### config.mk
export PLATFORM = asap7
export DESIGN_NAME = gpio_port_ctrl_flat
export DESIGN_NICKNAME = d
export VERILOG_FILES = /design/src/rtl/gpio_pkg.sv /design/src/rtl/gpio_port_ctrl_if.sv /design/src/rtl/gpio_sync_deb.sv /design/src/rtl/gpio_port_ctrl.sv /design/src/flat_wrapper.sv
export SDC_FILE = /design/constraint.sdc
export NUM_CORES = 1
export LEC_CHECK = 0
export ABC_CLOCK_PERIOD_IN_PS = 292
export BUFFER_PORTS_ARGS = -buffer_cell BUFx2_ASAP7_75t_R
export CAP_MARGIN = 10
export CORE_MARGIN = 3
export CORE_UTILIZATION = 52
export CORNER = WC
export DETAILED_ROUTE_END_ITERATION = 8
export PLACE_DENSITY = 0.85
export SYNTH_ARGS = -nofsm -noshare
export SYNTH_HDL_FRONTEND = slang
export SYNTH_SLANG_ARGS = --single-unit
### constraint.sdc
# times in ps, capacitances in fF
create_clock -name clk -period 292 [get_ports clk]
set_input_delay 43.8 -clock clk [delete_from_list [all_inputs] [get_ports clk]]
set_output_delay 43.8 -clock clk [all_outputs]
set_load 1 [all_outputs]
### src/rtl/gpio_pkg.sv
// Shared definitions for the GPIO port controller: default port width,
// register offsets (addr[4:2]) and the register-select enum used by the
// bus decoder.
package gpio_pkg;

    localparam int GPIO_WIDTH = 8;

    localparam logic [2:0] GPIO_DIR_OFF = 3'd0;
    localparam logic [2:0] GPIO_OUT_OFF = 3'd1;
    localparam logic [2:0] GPIO_IN_OFF  = 3'd2;
    localparam logic [2:0] GPIO_IE_OFF  = 3'd3;
    localparam logic [2:0] GPIO_IS_OFF  = 3'd4;
    localparam logic [2:0] GPIO_POL_OFF = 3'd5;

    typedef enum logic [2:0] {
        REG_DIR  = GPIO_DIR_OFF,
        REG_OUT  = GPIO_OUT_OFF,
        REG_IN   = GPIO_IN_OFF,
        REG_IE   = GPIO_IE_OFF,
        REG_IS   = GPIO_IS_OFF,
        REG_POL  = GPIO_POL_OFF,
        REG_RSV6 = 3'd6,
        REG_RSV7 = 3'd7
    } gpio_reg_e;

endpackage

### src/rtl/gpio_port_ctrl_if.sv
// Single-cycle request/ack register bus between the peripheral
// interconnect (master) and one GPIO port controller (slave).
import gpio_pkg::*;

interface gpio_port_ctrl_if #(
    parameter int WIDTH = GPIO_WIDTH
);
    logic             req_i;
    logic             we_i;
    logic [4:0]       addr_i;
    logic [WIDTH-1:0] wdata_i;
    logic [WIDTH-1:0] rdata_o;
    logic             ack_o;

    modport master (
        output req_i, we_i, addr_i, wdata_i,
        input  rdata_o, ack_o
    );

    modport slave (
        input  req_i, we_i, addr_i, wdata_i,
        output rdata_o, ack_o
    );
endinterface

### src/rtl/gpio_sync_deb.sv
// One-pin input conditioner: SYNC_STAGES-deep synchronizer, optionally
// followed by a stable-count debouncer when GPIO_PORT_DEBOUNCE_EN is
// defined. Without the macro the synchronizer output is passed straight out
// and no counter exists.
module gpio_sync_deb #(
    parameter int SYNC_STAGES = 2
`ifdef GPIO_PORT_DEBOUNCE_EN
    , parameter int DEB_CYCLES = 16
`endif
) (
    input  logic clk,
    input  logic rst_n,
    input  logic pad_i,
    output logic in_o
);

    logic [SYNC_STAGES-1:0] sync_r;

    // Shift the asynchronous pad value through the metastability chain.
    always_ff @(posedge clk or negedge rst_n) begin
        if (!rst_n) begin
            sync_r <= {SYNC_STAGES{1'b0}};
        end else begin
            sync_r <= {sync_r[SYNC_STAGES-2:0], pad_i};
        end
    end

`ifdef GPIO_PORT_DEBOUNCE_EN
    localparam int CNT_W = $clog2(DEB_CYCLES + 1);
    localparam logic [CNT_W-1:0] CNT_LAST = CNT_W'(DEB_CYCLES - 1);

    logic [CNT_W-1:0] cnt_r;
    logic             deb_r;

    // Accept a new level only after it has differed from the held value for
    // DEB_CYCLES consecutive clocks; any return to the held value restarts.
    always_ff @(posedge clk or negedge rst_n) begin
        if (!rst_n) begin
            cnt_r <= {CNT_W{1'b0}};
            deb_r <= 1'b0;
        end else if (sync_r[SYNC_STAGES-1] != deb_r) begin
            if (cnt_r == CNT_LAST) begin
                deb_r <= sync_r[SYNC_STAGES-1];
                cnt_r <= {CNT_W{1'b0}};
            end else begin
                cnt_r <= cnt_r + CNT_W'(1);
            end
        end else begin
            cnt_r <= {CNT_W{1'b0}};
        end
    end

    assign in_o = deb_r;
`else
    assign in_o = sync_r[SYNC_STAGES-1];
`endif

endmodule

### src/rtl/gpio_port_ctrl.sv
// Device-side controller for one bidirectional GPIO port: DIR/OUT/IE/POL
// registers, synchronized pad input, per-pin edge detection into RW1C
// pending bits and a registered port interrupt. Optional input debounce is
// enabled with the GPIO_PORT_DEBOUNCE_EN macro.
import gpio_pkg::*;

module gpio_port_ctrl #(
    parameter int WIDTH       = GPIO_WIDTH,
    parameter int SYNC_STAGES = 2
`ifdef GPIO_PORT_DEBOUNCE_EN
    , parameter int DEB_CYCLES = 16
`endif
) (
    input  logic              clk,
    input  logic              rst_n,
    gpio_port_ctrl_if.slave   bus,
    input  logic [WIDTH-1:0]  pad_in_i,
    output logic [WIDTH-1:0]  pad_out_o,
    output logic [WIDTH-1:0]  pad_oe_o,
    output logic              irq_o
);

    logic [WIDTH-1:0] dir_r;
    logic [WIDTH-1:0] out_r;
    logic [WIDTH-1:0] ie_r;
    logic [WIDTH-1:0] is_r;
    logic [WIDTH-1:0] pol_r;
    logic [WIDTH-1:0] prev_r;
    logic [WIDTH-1:0] rdata_r;
    logic             ack_r;
    logic             irq_r;

    logic [WIDTH-1:0] in_s;
    logic [WIDTH-1:0] rd_mux_s;
    logic [WIDTH-1:0] w1c_s;
    logic [WIDTH-1:0] evt_s;
    logic             wr_en_s;
    gpio_reg_e        reg_sel_s;

    for (genvar i = 0; i < WIDTH; i++) begin : g_pin
        gpio_sync_deb #(
            .SYNC_STAGES (SYNC_STAGES)
`ifdef GPIO_PORT_DEBOUNCE_EN
            , .DEB_CYCLES (DEB_CYCLES)
`endif
        ) u_sync_deb (
            .clk   (clk),
            .rst_n (rst_n),
            .pad_i (pad_in_i[i]),
            .in_o  (in_s[i])
        );
    end

    assign reg_sel_s = gpio_reg_e'(bus.addr_i[4:2]);
    assign wr_en_s   = bus.req_i & bus.we_i;

    // A pin's event is its rising edge when POL=1, falling edge when POL=0.
    assign evt_s = (pol_r & in_s & ~prev_r) | (~pol_r & ~in_s & prev_r);

    // Read data selection; reserved offsets read as zero.
    always_comb begin
        rd_mux_s = {WIDTH{1'b0}};
        case (reg_sel_s)
            REG_DIR: rd_mux_s = dir_r;
            REG_OUT: rd_mux_s = out_r;
            REG_IN:  rd_mux_s = in_s;
            REG_IE:  rd_mux_s = ie_r;
            REG_IS:  rd_mux_s = is_r;
            REG_POL: rd_mux_s = pol_r;
            default: rd_mux_s = {WIDTH{1'b0}};
        endcase
    end

    // Write-one-to-clear mask for the pending register.
    always_comb begin
        if (wr_en_s && (reg_sel_s == REG_IS)) begin
            w1c_s = bus.wdata_i;
        end else begin
            w1c_s = {WIDTH{1'b0}};
        end
    end

    // Bus response, register writes, edge history, pending bits and irq.
    always_ff @(posedge clk or negedge rst_n) begin
        if (!rst_n) begin
            dir_r   <= {WIDTH{1'b0}};
            out_r   <= {WIDTH{1'b0}};
            ie_r    <= {WIDTH{1'b0}};
            is_r    <= {WIDTH{1'b0}};
            pol_r   <= {WIDTH{1'b0}};
            prev_r  <= {WIDTH{1'b0}};
            rdata_r <= {WIDTH{1'b0}};
            ack_r   <= 1'b0;
            irq_r   <= 1'b0;
        end else begin
            ack_r   <= bus.req_i;
            rdata_r <= (bus.req_i && !bus.we_i) ? rd_mux_s : {WIDTH{1'b0}};
            prev_r  <= in_s;
            // A new event outranks a clear of the same bit.
            is_r    <= (is_r & ~w1c_s) | evt_s;
            irq_r   <= |(is_r & ie_r);
            if (wr_en_s) begin
                case (reg_sel_s)
                    REG_DIR: dir_r <= bus.wdata_i;
                    REG_OUT: out_r <= bus.wdata_i;
                    REG_IE:  ie_r  <= bus.wdata_i;
                    REG_POL: pol_r <= bus.wdata_i;
                    default: dir_r <= dir_r;
                endcase
            end
        end
    end

    assign bus.ack_o   = ack_r;
    assign bus.rdata_o = rdata_r;
    assign pad_out_o   = out_r;
    assign pad_oe_o    = dir_r;
    assign irq_o       = irq_r;

endmodule
### src/flat_wrapper.sv
// flat-port wrapper written by rule: the top's interface ports become plain ports
module gpio_port_ctrl_flat 
#(
    parameter int WIDTH       = GPIO_WIDTH,
    parameter int SYNC_STAGES = 2

)
  (clk, rst_n, pad_in_i, pad_out_o, pad_oe_o, irq_o, bus_req_i, bus_we_i, bus_addr_i, bus_wdata_i, bus_rdata_o, bus_ack_o);
  gpio_port_ctrl_if #(.WIDTH(WIDTH)) bus_i ();
  input  logic clk;
  input  logic rst_n;
  input  logic [WIDTH-1:0] pad_in_i;
  output logic [WIDTH-1:0] pad_out_o;
  output logic [WIDTH-1:0] pad_oe_o;
  output logic irq_o;
  input wire logic [$bits(bus_i.req_i)-1:0] bus_req_i;
  input wire logic [$bits(bus_i.we_i)-1:0] bus_we_i;
  input wire logic [$bits(bus_i.addr_i)-1:0] bus_addr_i;
  input wire logic [$bits(bus_i.wdata_i)-1:0] bus_wdata_i;
  output wire logic [$bits(bus_i.rdata_o)-1:0] bus_rdata_o;
  output wire logic [$bits(bus_i.ack_o)-1:0] bus_ack_o;
  assign bus_i.req_i = bus_req_i;
  assign bus_i.we_i = bus_we_i;
  assign bus_i.addr_i = bus_addr_i;
  assign bus_i.wdata_i = bus_wdata_i;
  assign bus_rdata_o = bus_i.rdata_o;
  assign bus_ack_o = bus_i.ack_o;
  gpio_port_ctrl #(.WIDTH(WIDTH), .SYNC_STAGES(SYNC_STAGES)) u_core (.clk(clk), .rst_n(rst_n), .bus(bus_i), .pad_in_i(pad_in_i), .pad_out_o(pad_out_o), .pad_oe_o(pad_oe_o), .irq_o(irq_o));
endmodule
# --- Word-level counts from Yosys, hierarchy flattened ---
# Cells that the tools add are included.
op_classes:
  eq_ne: 5
  mux: 3
  bitwise_logic: 13
  n_reduce_logical: 9
op_table:
  columns: ["operator", "count"]
  rows:
  - ["AND 8 bit", 6]
  - ["case mux 8 bit (6 select lines)", 1]
  - ["inverter 8 bit", 4]
  - ["two-way mux 8 bit", 2]
  - ["bitwise OR 8 bit", 2]
  - ["AND reduction 2 bit", 4]
  - ["OR reduction 8 bit", 1]
  - ["equality test 3 x 2 -> 1 bit, second input constant", 2]
  - ["equality test 3 bit, second input constant", 2]
  - ["equality test 3 x 1 -> 1 bit, second input constant", 1]
  - ["zero test 3 bit", 1]
  - ["logical AND 1 bit", 2]
  - ["AND 1 bit", 1]
  - ["zero test 1 bit", 1]
word_totals:
  reg_bits: 74
  inputBits: 25
  out_inout_bits: 26

# --- Depth between registers and ports, before layout ---
# Gate-level depths: netlist of run 1.
depth:
  depth_word: 6
  mapped_depth: 7
  ltp_nobuf: 4

# --- Hierarchy ---
# Synthesis of run 1 repeated with hierarchy kept, for this count alone.
hier_totals:
  cells_unflattened: 348
  area_unflattened_um2: 52.517
modules_own_cells:
  columns: ["mod", "n_inst", "cells_each", "area_per_inst_um2", "seq_area_each_um2"]
  rows:
  - ["gpio_port_ctrl", 1, 308, 44.936, 21.987]
  - ["gpio_sync_deb", 8, 5, 0.948, 0.758]

# --- Least setup slack after synthesis of run 1 ---
# No wires, ideal clock.
synth_timing:
  kind: "in2reg"
  from: "in bus_addr_i[2]"
  to: "reg u_core.dir_r[5], in the netlist u_core.pad_oe_o[5]"
  arrival_ps: 275.0
  required_ps: 258.0
  path_slack_ps: -17.0
  cell_stages: 7
  n_path_buf: 3
  cell_sequence: "BUFx6f OR2x6 OR3x1 BUFx6f BUFx12f NAND2x1 OA21x2"
synth_via:
  elab_chain_len: 2
synth_lines:
  columns: ["element", "line", "source"]
  rows:
  - ["from (decl)", "flat_wrapper.sv:18", "input wire logic [$bits(bus_i.addr_i)-1:0] bus_addr_i;"]
  - ["zero test 3 bit", "gpio_port_ctrl.sv:103", "case (reg_sel_s)"]
  - ["AND reduction 2 bit (no source line)", null, null]
  - ["to (signal assigned)", "gpio_port_ctrl.sv:86", "dir_r <= {WIDTH{1'b0}};"]
  - ["to (signal assigned)", "gpio_port_ctrl.sv:104", "REG_DIR: dir_r <= bus.wdata_i;"]
  - ["to (signal assigned)", "gpio_port_ctrl.sv:108", "default: dir_r <= dir_r;"]
  - ["to (decl)", "gpio_port_ctrl.sv:23", "logic [WIDTH-1:0] dir_r;"]
# Every way passes these cells.
# A chain may end at the register's enable or synchronous reset.

# --- Worst setup path in the final report of run 1 ---
layout_timing:
  from: "reg u_core.dir_r[5], in the netlist u_core.pad_oe_o[5]"
  to: "out pad_oe_o[5]"
layout_rtl:
  columns: ["element", "line", "source"]
  rows:
  - ["to (decl)", "flat_wrapper.sv:14", "output logic [WIDTH-1:0] pad_oe_o;"]
# No word-level cell between the ends.

==> results of run 1 <==
[logic make-up (layout without fill, tap and decap cells)]
family	after synthesis	count (layout)	share of synthesized area
flops	74	74	0.5583
other cells	1	74	0.0008706
compound gates	78	78	0.1738
buf+inv	77	235	0.08764
simple gates	97	97	0.1793
[critical path, cell delays in order (launching register included)]
cell and delay (ps):
DFFASRHQNx1 103, BUFx3 39, INVx2 13, BUFx6f 23
[cell usage in the layout (no fill, tap or decap), types with 10 or more instances in the layout]
cell / instances
BUFx2: 121
DFFASRHQNx1: 74
TIEHIx1: 74
INVx1: 60
NAND2x1: 37
OA21x2: 33
BUFx3: 33
AND3x1: 19
OR3x1: 15
AO21x1: 14
BUFx6f: 14
NOR2x1: 13
OAI22x1: 10
[routing by layer]
layer	track usage	routed length [um]	up-vias
M1	-	-	1435
M2	0.1180	370	2030
M3	0.1094	566	291
M4	0.02539	154	42
M5	0.01891	45	0
M6	0	0	0
M7	0	0	-
[cell type report]
class,instances,area share
clock buffers,14,0.02025
clock inverters,1,0.001066
tie cells,74,0.04732
multi-input cells,175,0.2611
flip-flops and latches,74,0.4101
repair buffers,157,0.1893
inverters,63,0.04093
well taps,70,0.02984
[sequential cells by signal, indices dropped and copies added (netlist names)]
| name | flops |
|---|---|
| u_core.prev_r | 8 |
| u_core.pad_out_o | 8 |
| u_core.bus.rdata_o | 8 |
| u_core.bus.ack_o | 1 |
| u_core.g_pin.u_sync_deb.sync_r | 16 |
| u_core.ie_r | 8 |
| u_core.pol_r | 8 |
| u_core.pad_oe_o | 8 |
| u_core.is_r | 8 |
| u_core.irq_o | 1 |
[metrics by stage]
| stage | cells | setup TNS, ps | total power, mW |
|---|---|---|---|
| 4_1_cts | 622 | -119.2 | 0.5645 |
| 6_report | 628 | -131.1 | 0.5708 |
| 2_1_floorplan | 400 | -16.79 | 0.3583 |
| 3_3_place_gp | 550 | -529.0 | 0.4034 |
| 3_5_place_dp | 550 | -563.0 | 0.4069 |
| 5_1_grt | 628 | -378.6 | 0.5890 |
[path summary, 6_finish.rpt]
kind | start | end | slack, ps | depth (start not counted)
max in group asynchronous | rst_n | u_core.g_pin[6].u_sync_deb.sync_r[0] | 217 | 4
min in group asynchronous | rst_n | u_core.g_pin[4].u_sync_deb.sync_r[1] | 7 | 4
hold / removal | bus_wdata_i[3] | u_core.ie_r[3] | 6 | 3
setup / recovery | u_core.pad_oe_o[5] | pad_oe_o[5] | -26 | 3
hold reg to reg | u_core.g_pin[5].u_sync_deb.sync_r[0] | u_core.g_pin[5].u_sync_deb.sync_r[1] | 59 | 1
setup reg to reg | u_core.pad_out_o[5] | u_core.bus.rdata_o[5] | -13 | 6
[power breakdown]
| part | total, mW | internal (mW) | switching, mW |
|---|---|---|---|
| sequential | 0.257 | 0.235 | 0.0224 |
| clock | 0.138 | 0.0619 | 0.0760 |
| combinational | 0.176 | 0.0990 | 0.0762 |
[timing repair]
item	CTS	global route
setup buffers	21	6
gates cloned	0	0
hold buffers	37	0
setup endpoints to repair	16	25
endpoints found under the hold margin	60	0
gates resized for setup	17	12
==> metrics.md, run 1 <==
| Metric | Value |
|---|---|
| Outcome | finished, violations left |
| Violated checks | negative setup slack |
| Vias in the first global route | 3,590 |
| Gpl congestion | 0.5719 |
| Seq/Total Area, Yosys | 0.5583 |
| Antenna viol nets, final | 0 |
| Worst IR Drop VDD | 3.737 mV |
| CTS tree | done |
| Max-slew violation count | 0 |
| Top-area cell type share of the netlist area | 0.5583 |
| CP Data Required Time | 248 ps |
| Crit Path Class | flip-flop to primary output |
| H-tree lvl count | 3 |
| # IOs | 51 |
| Final Hold Viols | 0 |
| IO Port Bufs | 48 |
| Routed WL | 1136 um |
| Cell Pwr Density | 8346 mW/mm2 |
| Crit share post-route | 1.090 |
| Hold Path Class | input pin to flip-flop |
| Hold Slack | 5.764 ps |
| Top post-synthesis cells by area | DFFASRHQNx1 56%, NAND2x1 6.8%, OA21x2 6.7% |
| # rows | 35 |
| Multi-input gate area | 17.86 um2 |
| Worst slew pin tran | 122.3 ps |
| Die Y | 15.83 um |
| CP endpoint kind | primary output |
| Synth cell types | 28 |
| Clock Skew | 10.03 ps |
| Die X-Extent | 15.83 um |
| Finish-stage setup viols | 17 |
| Drt initial violations | 95 |
| Clock Latency Late Sink | 98 ps |
| CTS root buf | BUFx2 |
| Fmax | 3143 MHz |
| Post-route setup slack | -26.21 ps |
| Syn. warnings | 1 |
| DR vias/cell | 6.048 |
| Initial core utilization | 0.5440 |
| Fillers | 438 |
| CTS max path bufs | 2 |
| Core Region | 92.36 um2 |
| Mapped Area | 50.24 um2 |
| Share of synthesized registers carrying an async set or reset | 1.000 |
| Placed Area | 61.88 um2 |
| Global-route wire length before repair | 1785 um |
| Area growth syn-to-layout | 36.13% |
| CP Launch Type | flip-flop |
| Count leader, synth | DFFASRHQNx1 |
| RSZ-0062 raised after global routing | yes |
| Synthesized netlist cell count | 327 |
| CTS Buf Count | 9 |
| Vias | 3,798 |
| Die area | 250.6 um2 |
| Clk slew on worst S/H paths | 54 ps |
| Finished Cell Area | 68.39 um2 |
| Diode count | 0 |
| Total track usage | 0.05565 |
| Post-synthesis register bit count | 74 |
| Drt wl/cell | 1.809 um |
| DRC viols | 0 |
| Max Fanout on Critical Path | 2 |
| Register Area | 28.05 um2 |
| Pre-antenna DRT Iters | 4 |
| LEAKAGE | 663.8 nW |
| Rel. slew slack | 0.6177 |
| Final worst path period need | 318.2 ps |
| Pre-CTS setup slack | -28.15 ps |
| Fraction of final layout cells sized beyond drive strength 1 | 0.3996 |
| Yosys top cell by area | DFFASRHQNx1 |
| Max-cap violations | 0 |
| CTS sink cnt | 74 |
| WP data arrival | 274 ps |
| Fin nets | 579 |
| Largest net degree at the start of global routing | 32 |
| Overflow after GRT | 0 |
| Post-synth top flop | DFFASRHQNx1 |
| Detailed placement HPWL | 840.3 um |
| Synthesized area per cell | 0.1536 um2 |
| Util after Layout | 0.7405 |
| Synth cell count leaders | 74 x DFFASRHQNx1, 61 x INVx1, 39 x NAND2x1 |
(Power assumes the default switching activity.)
==> run 2: changes to the inputs <==
--- a/config.mk
+++ b/config.mk
@@ -12,7 +12,7 @@
 export CORE_UTILIZATION = 52
 export CORNER = WC
 export DETAILED_ROUTE_END_ITERATION = 8
-export PLACE_DENSITY = 0.85
+export PLACE_DENSITY_LB_ADDON = 0.12
 export SYNTH_ARGS = -nofsm -noshare
 export SYNTH_HDL_FRONTEND = slang
 export SYNTH_SLANG_ARGS = --single-unit
==> constraint.sdc (replaced) <==
# times in ps, capacitances in fF
create_clock -name clk -period 292 [get_ports clk]
set_input_delay 29.2 -clock clk [delete_from_list [all_inputs] [get_ports clk]]
set_output_delay 29.2 -clock clk [all_outputs]
set_load 1 [all_outputs]
==> metrics.md, run 2 (synthesis gave the netlist of run 1 again) <==
| Metric | Value |
|---|---|
| Clk slew on worst S/H paths | 62 ps |
| Fraction of final layout cells sized beyond drive strength 1 | 0.4132 |
| Total track usage | 0.05668 |
| Vias | 3,871 |
| Overflow after GRT | 0 |
| Cell Pwr Density | 8262 mW/mm2 |
| # rows | 35 |
| Max-cap violations | 0 |
| Hold Path Class | input pin to flip-flop |
| Commonest non-fill, non-tap cell in the layout | BUFx2 |
| Clock Skew | 10.67 ps |
| Fin Setup TNS | -4.265 ps |
| Drt wl/cell | 1.819 um |
| Violated checks | negative setup slack |
| Finish-stage setup viols | 2 |
| Final Hold Viols | 0 |
| Fin nets | 596 |
| Hold path depth | 4 |
| DRT M2 WL | 397 um |
| Routed WL | 1175 um |
| Util after Layout | 0.7459 |
| Diode count | 0 |
| Worst slew pin tran | 169.4 ps |
| Vias in the first global route | 3,638 |
| H-tree lvl count | 3 |
| CTS root buf | BUFx2 |
| Max reg flops | 16 |
| Crit share post-route | 1.007 |
| Post-route setup slack | -2.135 ps |
| Max Fanout on Critical Path | 2 |
| WP data arrival | 368 ps |
| CTS tree | done |
| Area growth syn-to-layout | 37.11% |
| Detailed placement HPWL | 839.3 um |
| Pre-antenna DRT Iters | 3 |
| RSZ-0062 raised after global routing | yes |
| Die Y | 15.83 um |
| WL M3 | 584 um |
| LEAKAGE | 654.2 nW |
| Global-route wire length before repair | 1798 um |
| CTS max path bufs | 2 |
| Outcome | finished, violations left |
| Die X-Extent | 15.83 um |
| Initial core utilization | 0.5440 |
| Drt initial violations | 81 |
| Final worst path period need | 294.1 ps |
| Rel. slew slack | 0.4707 |
| Die area | 250.6 um2 |
| CTS Buf Count | 9 |
| CTS sink cnt | 74 |
| Max-slew violation count | 0 |
| Hold Slack | 6.972 ps |
| CP endpoint kind | flip-flop |
| IO Port Bufs | 48 |
| Crit Path Class | flip-flop to flip-flop |
| Worst IR Drop VDD | 3.271 mV |
| Clock Latency Late Sink | 99 ps |
| Gpl congestion | 0.5592 |
| Most frequent cells in the layout | 151 x BUFx2, 74 x DFFASRHQNx1, 74 x TIEHIx1, 61 x INVx1, 39 x NAND2x1 |
| Top reg by flops | u_core.g_pin.u_sync_deb.sync_r |
| # IOs | 51 |
| Antenna viol nets, final | 0 |
| Core Region | 92.36 um2 |
| CP Launch Type | flip-flop |
| CP Data Required Time | 366 ps |
| R2r worst-path depth | 5 |
| DRC viols | 0 |
| M4 routed WL | 135 um |
| Fmax | 3400 MHz |
| DR vias/cell | 5.992 |
| Largest net degree at the start of global routing | 33 |
## run 2: stage by stage
| step | power, mW | instance area (um2) | instances | worst slack, ps |
|---|---|---|---|---|
| after global placement | 0.3996 | 60.64 | 540 | -10.82 |
| final | 0.5692 | 68.89 | 646 | -2.135 |
| after floorplan | 0.3564 | 53.49 | 400 | 0.4445 |
| after detailed placement | 0.4019 | 60.64 | 540 | -13.29 |
| after global routing | 0.5874 | 68.89 | 646 | -15.56 |
| after CTS | 0.5604 | 68.13 | 638 | -6.075 |
## run 2: layout make-up
cell class              instances  area (um2)
repair buffers                174       13.56
inverters                      63       2.785
well taps                      70       2.041
multi-input cells             175       17.74
tie cells                      74       3.237
fillers                       489       23.47
clock buffers                  11       1.035
clock inverters                 5      0.4374
flip-flops and latches         74       28.05
## run 2: final timing paths
| path | from | to | slack [ps] |
|---|---|---|---|
| max in group asynchronous | rst_n | u_core.prev_r[2] | 191 |
| max reg2reg | u_core.pad_oe_o[7] | u_core.bus.rdata_o[7] | -2 |
| min | bus_req_i | u_core.bus.ack_o | 7 |
| min reg2reg | u_core.g_pin[2].u_sync_deb.sync_r[0] | u_core.g_pin[2].u_sync_deb.sync_r[1] | 62 |
| max | u_core.pad_oe_o[7] | u_core.bus.rdata_o[7] | -2 |
| min in group asynchronous | rst_n | u_core.pad_oe_o[3] | 12 |
## run 2: critical path: stages, from the launching register on
cell	delay (ps)
DFFASRHQNx1	108
BUFx2	39
BUFx2	31
AO21x1	34
OAI22x1	20
OA21x2	38
## run 2: what timing repair did
| item | 4_1_cts | 5_1_grt |
|---|---|---|
| cloned | 0 | 0 |
| setup endpoints to repair | 16 | 17 |
| hold endpoints to repair | 73 | 0 |
| hold buffers | 63 | 0 |
| setup buffers | 19 | 8 |
| gates resized for setup | 3 | 12 |
## run 2: metal layers
layer,global-route usage,vias to the layer above,share of wire
M1,-,1470,-
M2,0.1188,2132,0.34
M3,0.1141,229,0.50
M4,0.02035,40,0.11
M5,0.02275,0,0.049
M6,0,0,0
M7,0,-,0
## run 2: where the power goes
group	total (mW)	leakage, nW	internal, mW	switching, mW
Clock	0.139	23.1	0.0523	0.0865
Sequential	0.257	192	0.235	0.0223
Combinational	0.173	439	0.0976	0.0751
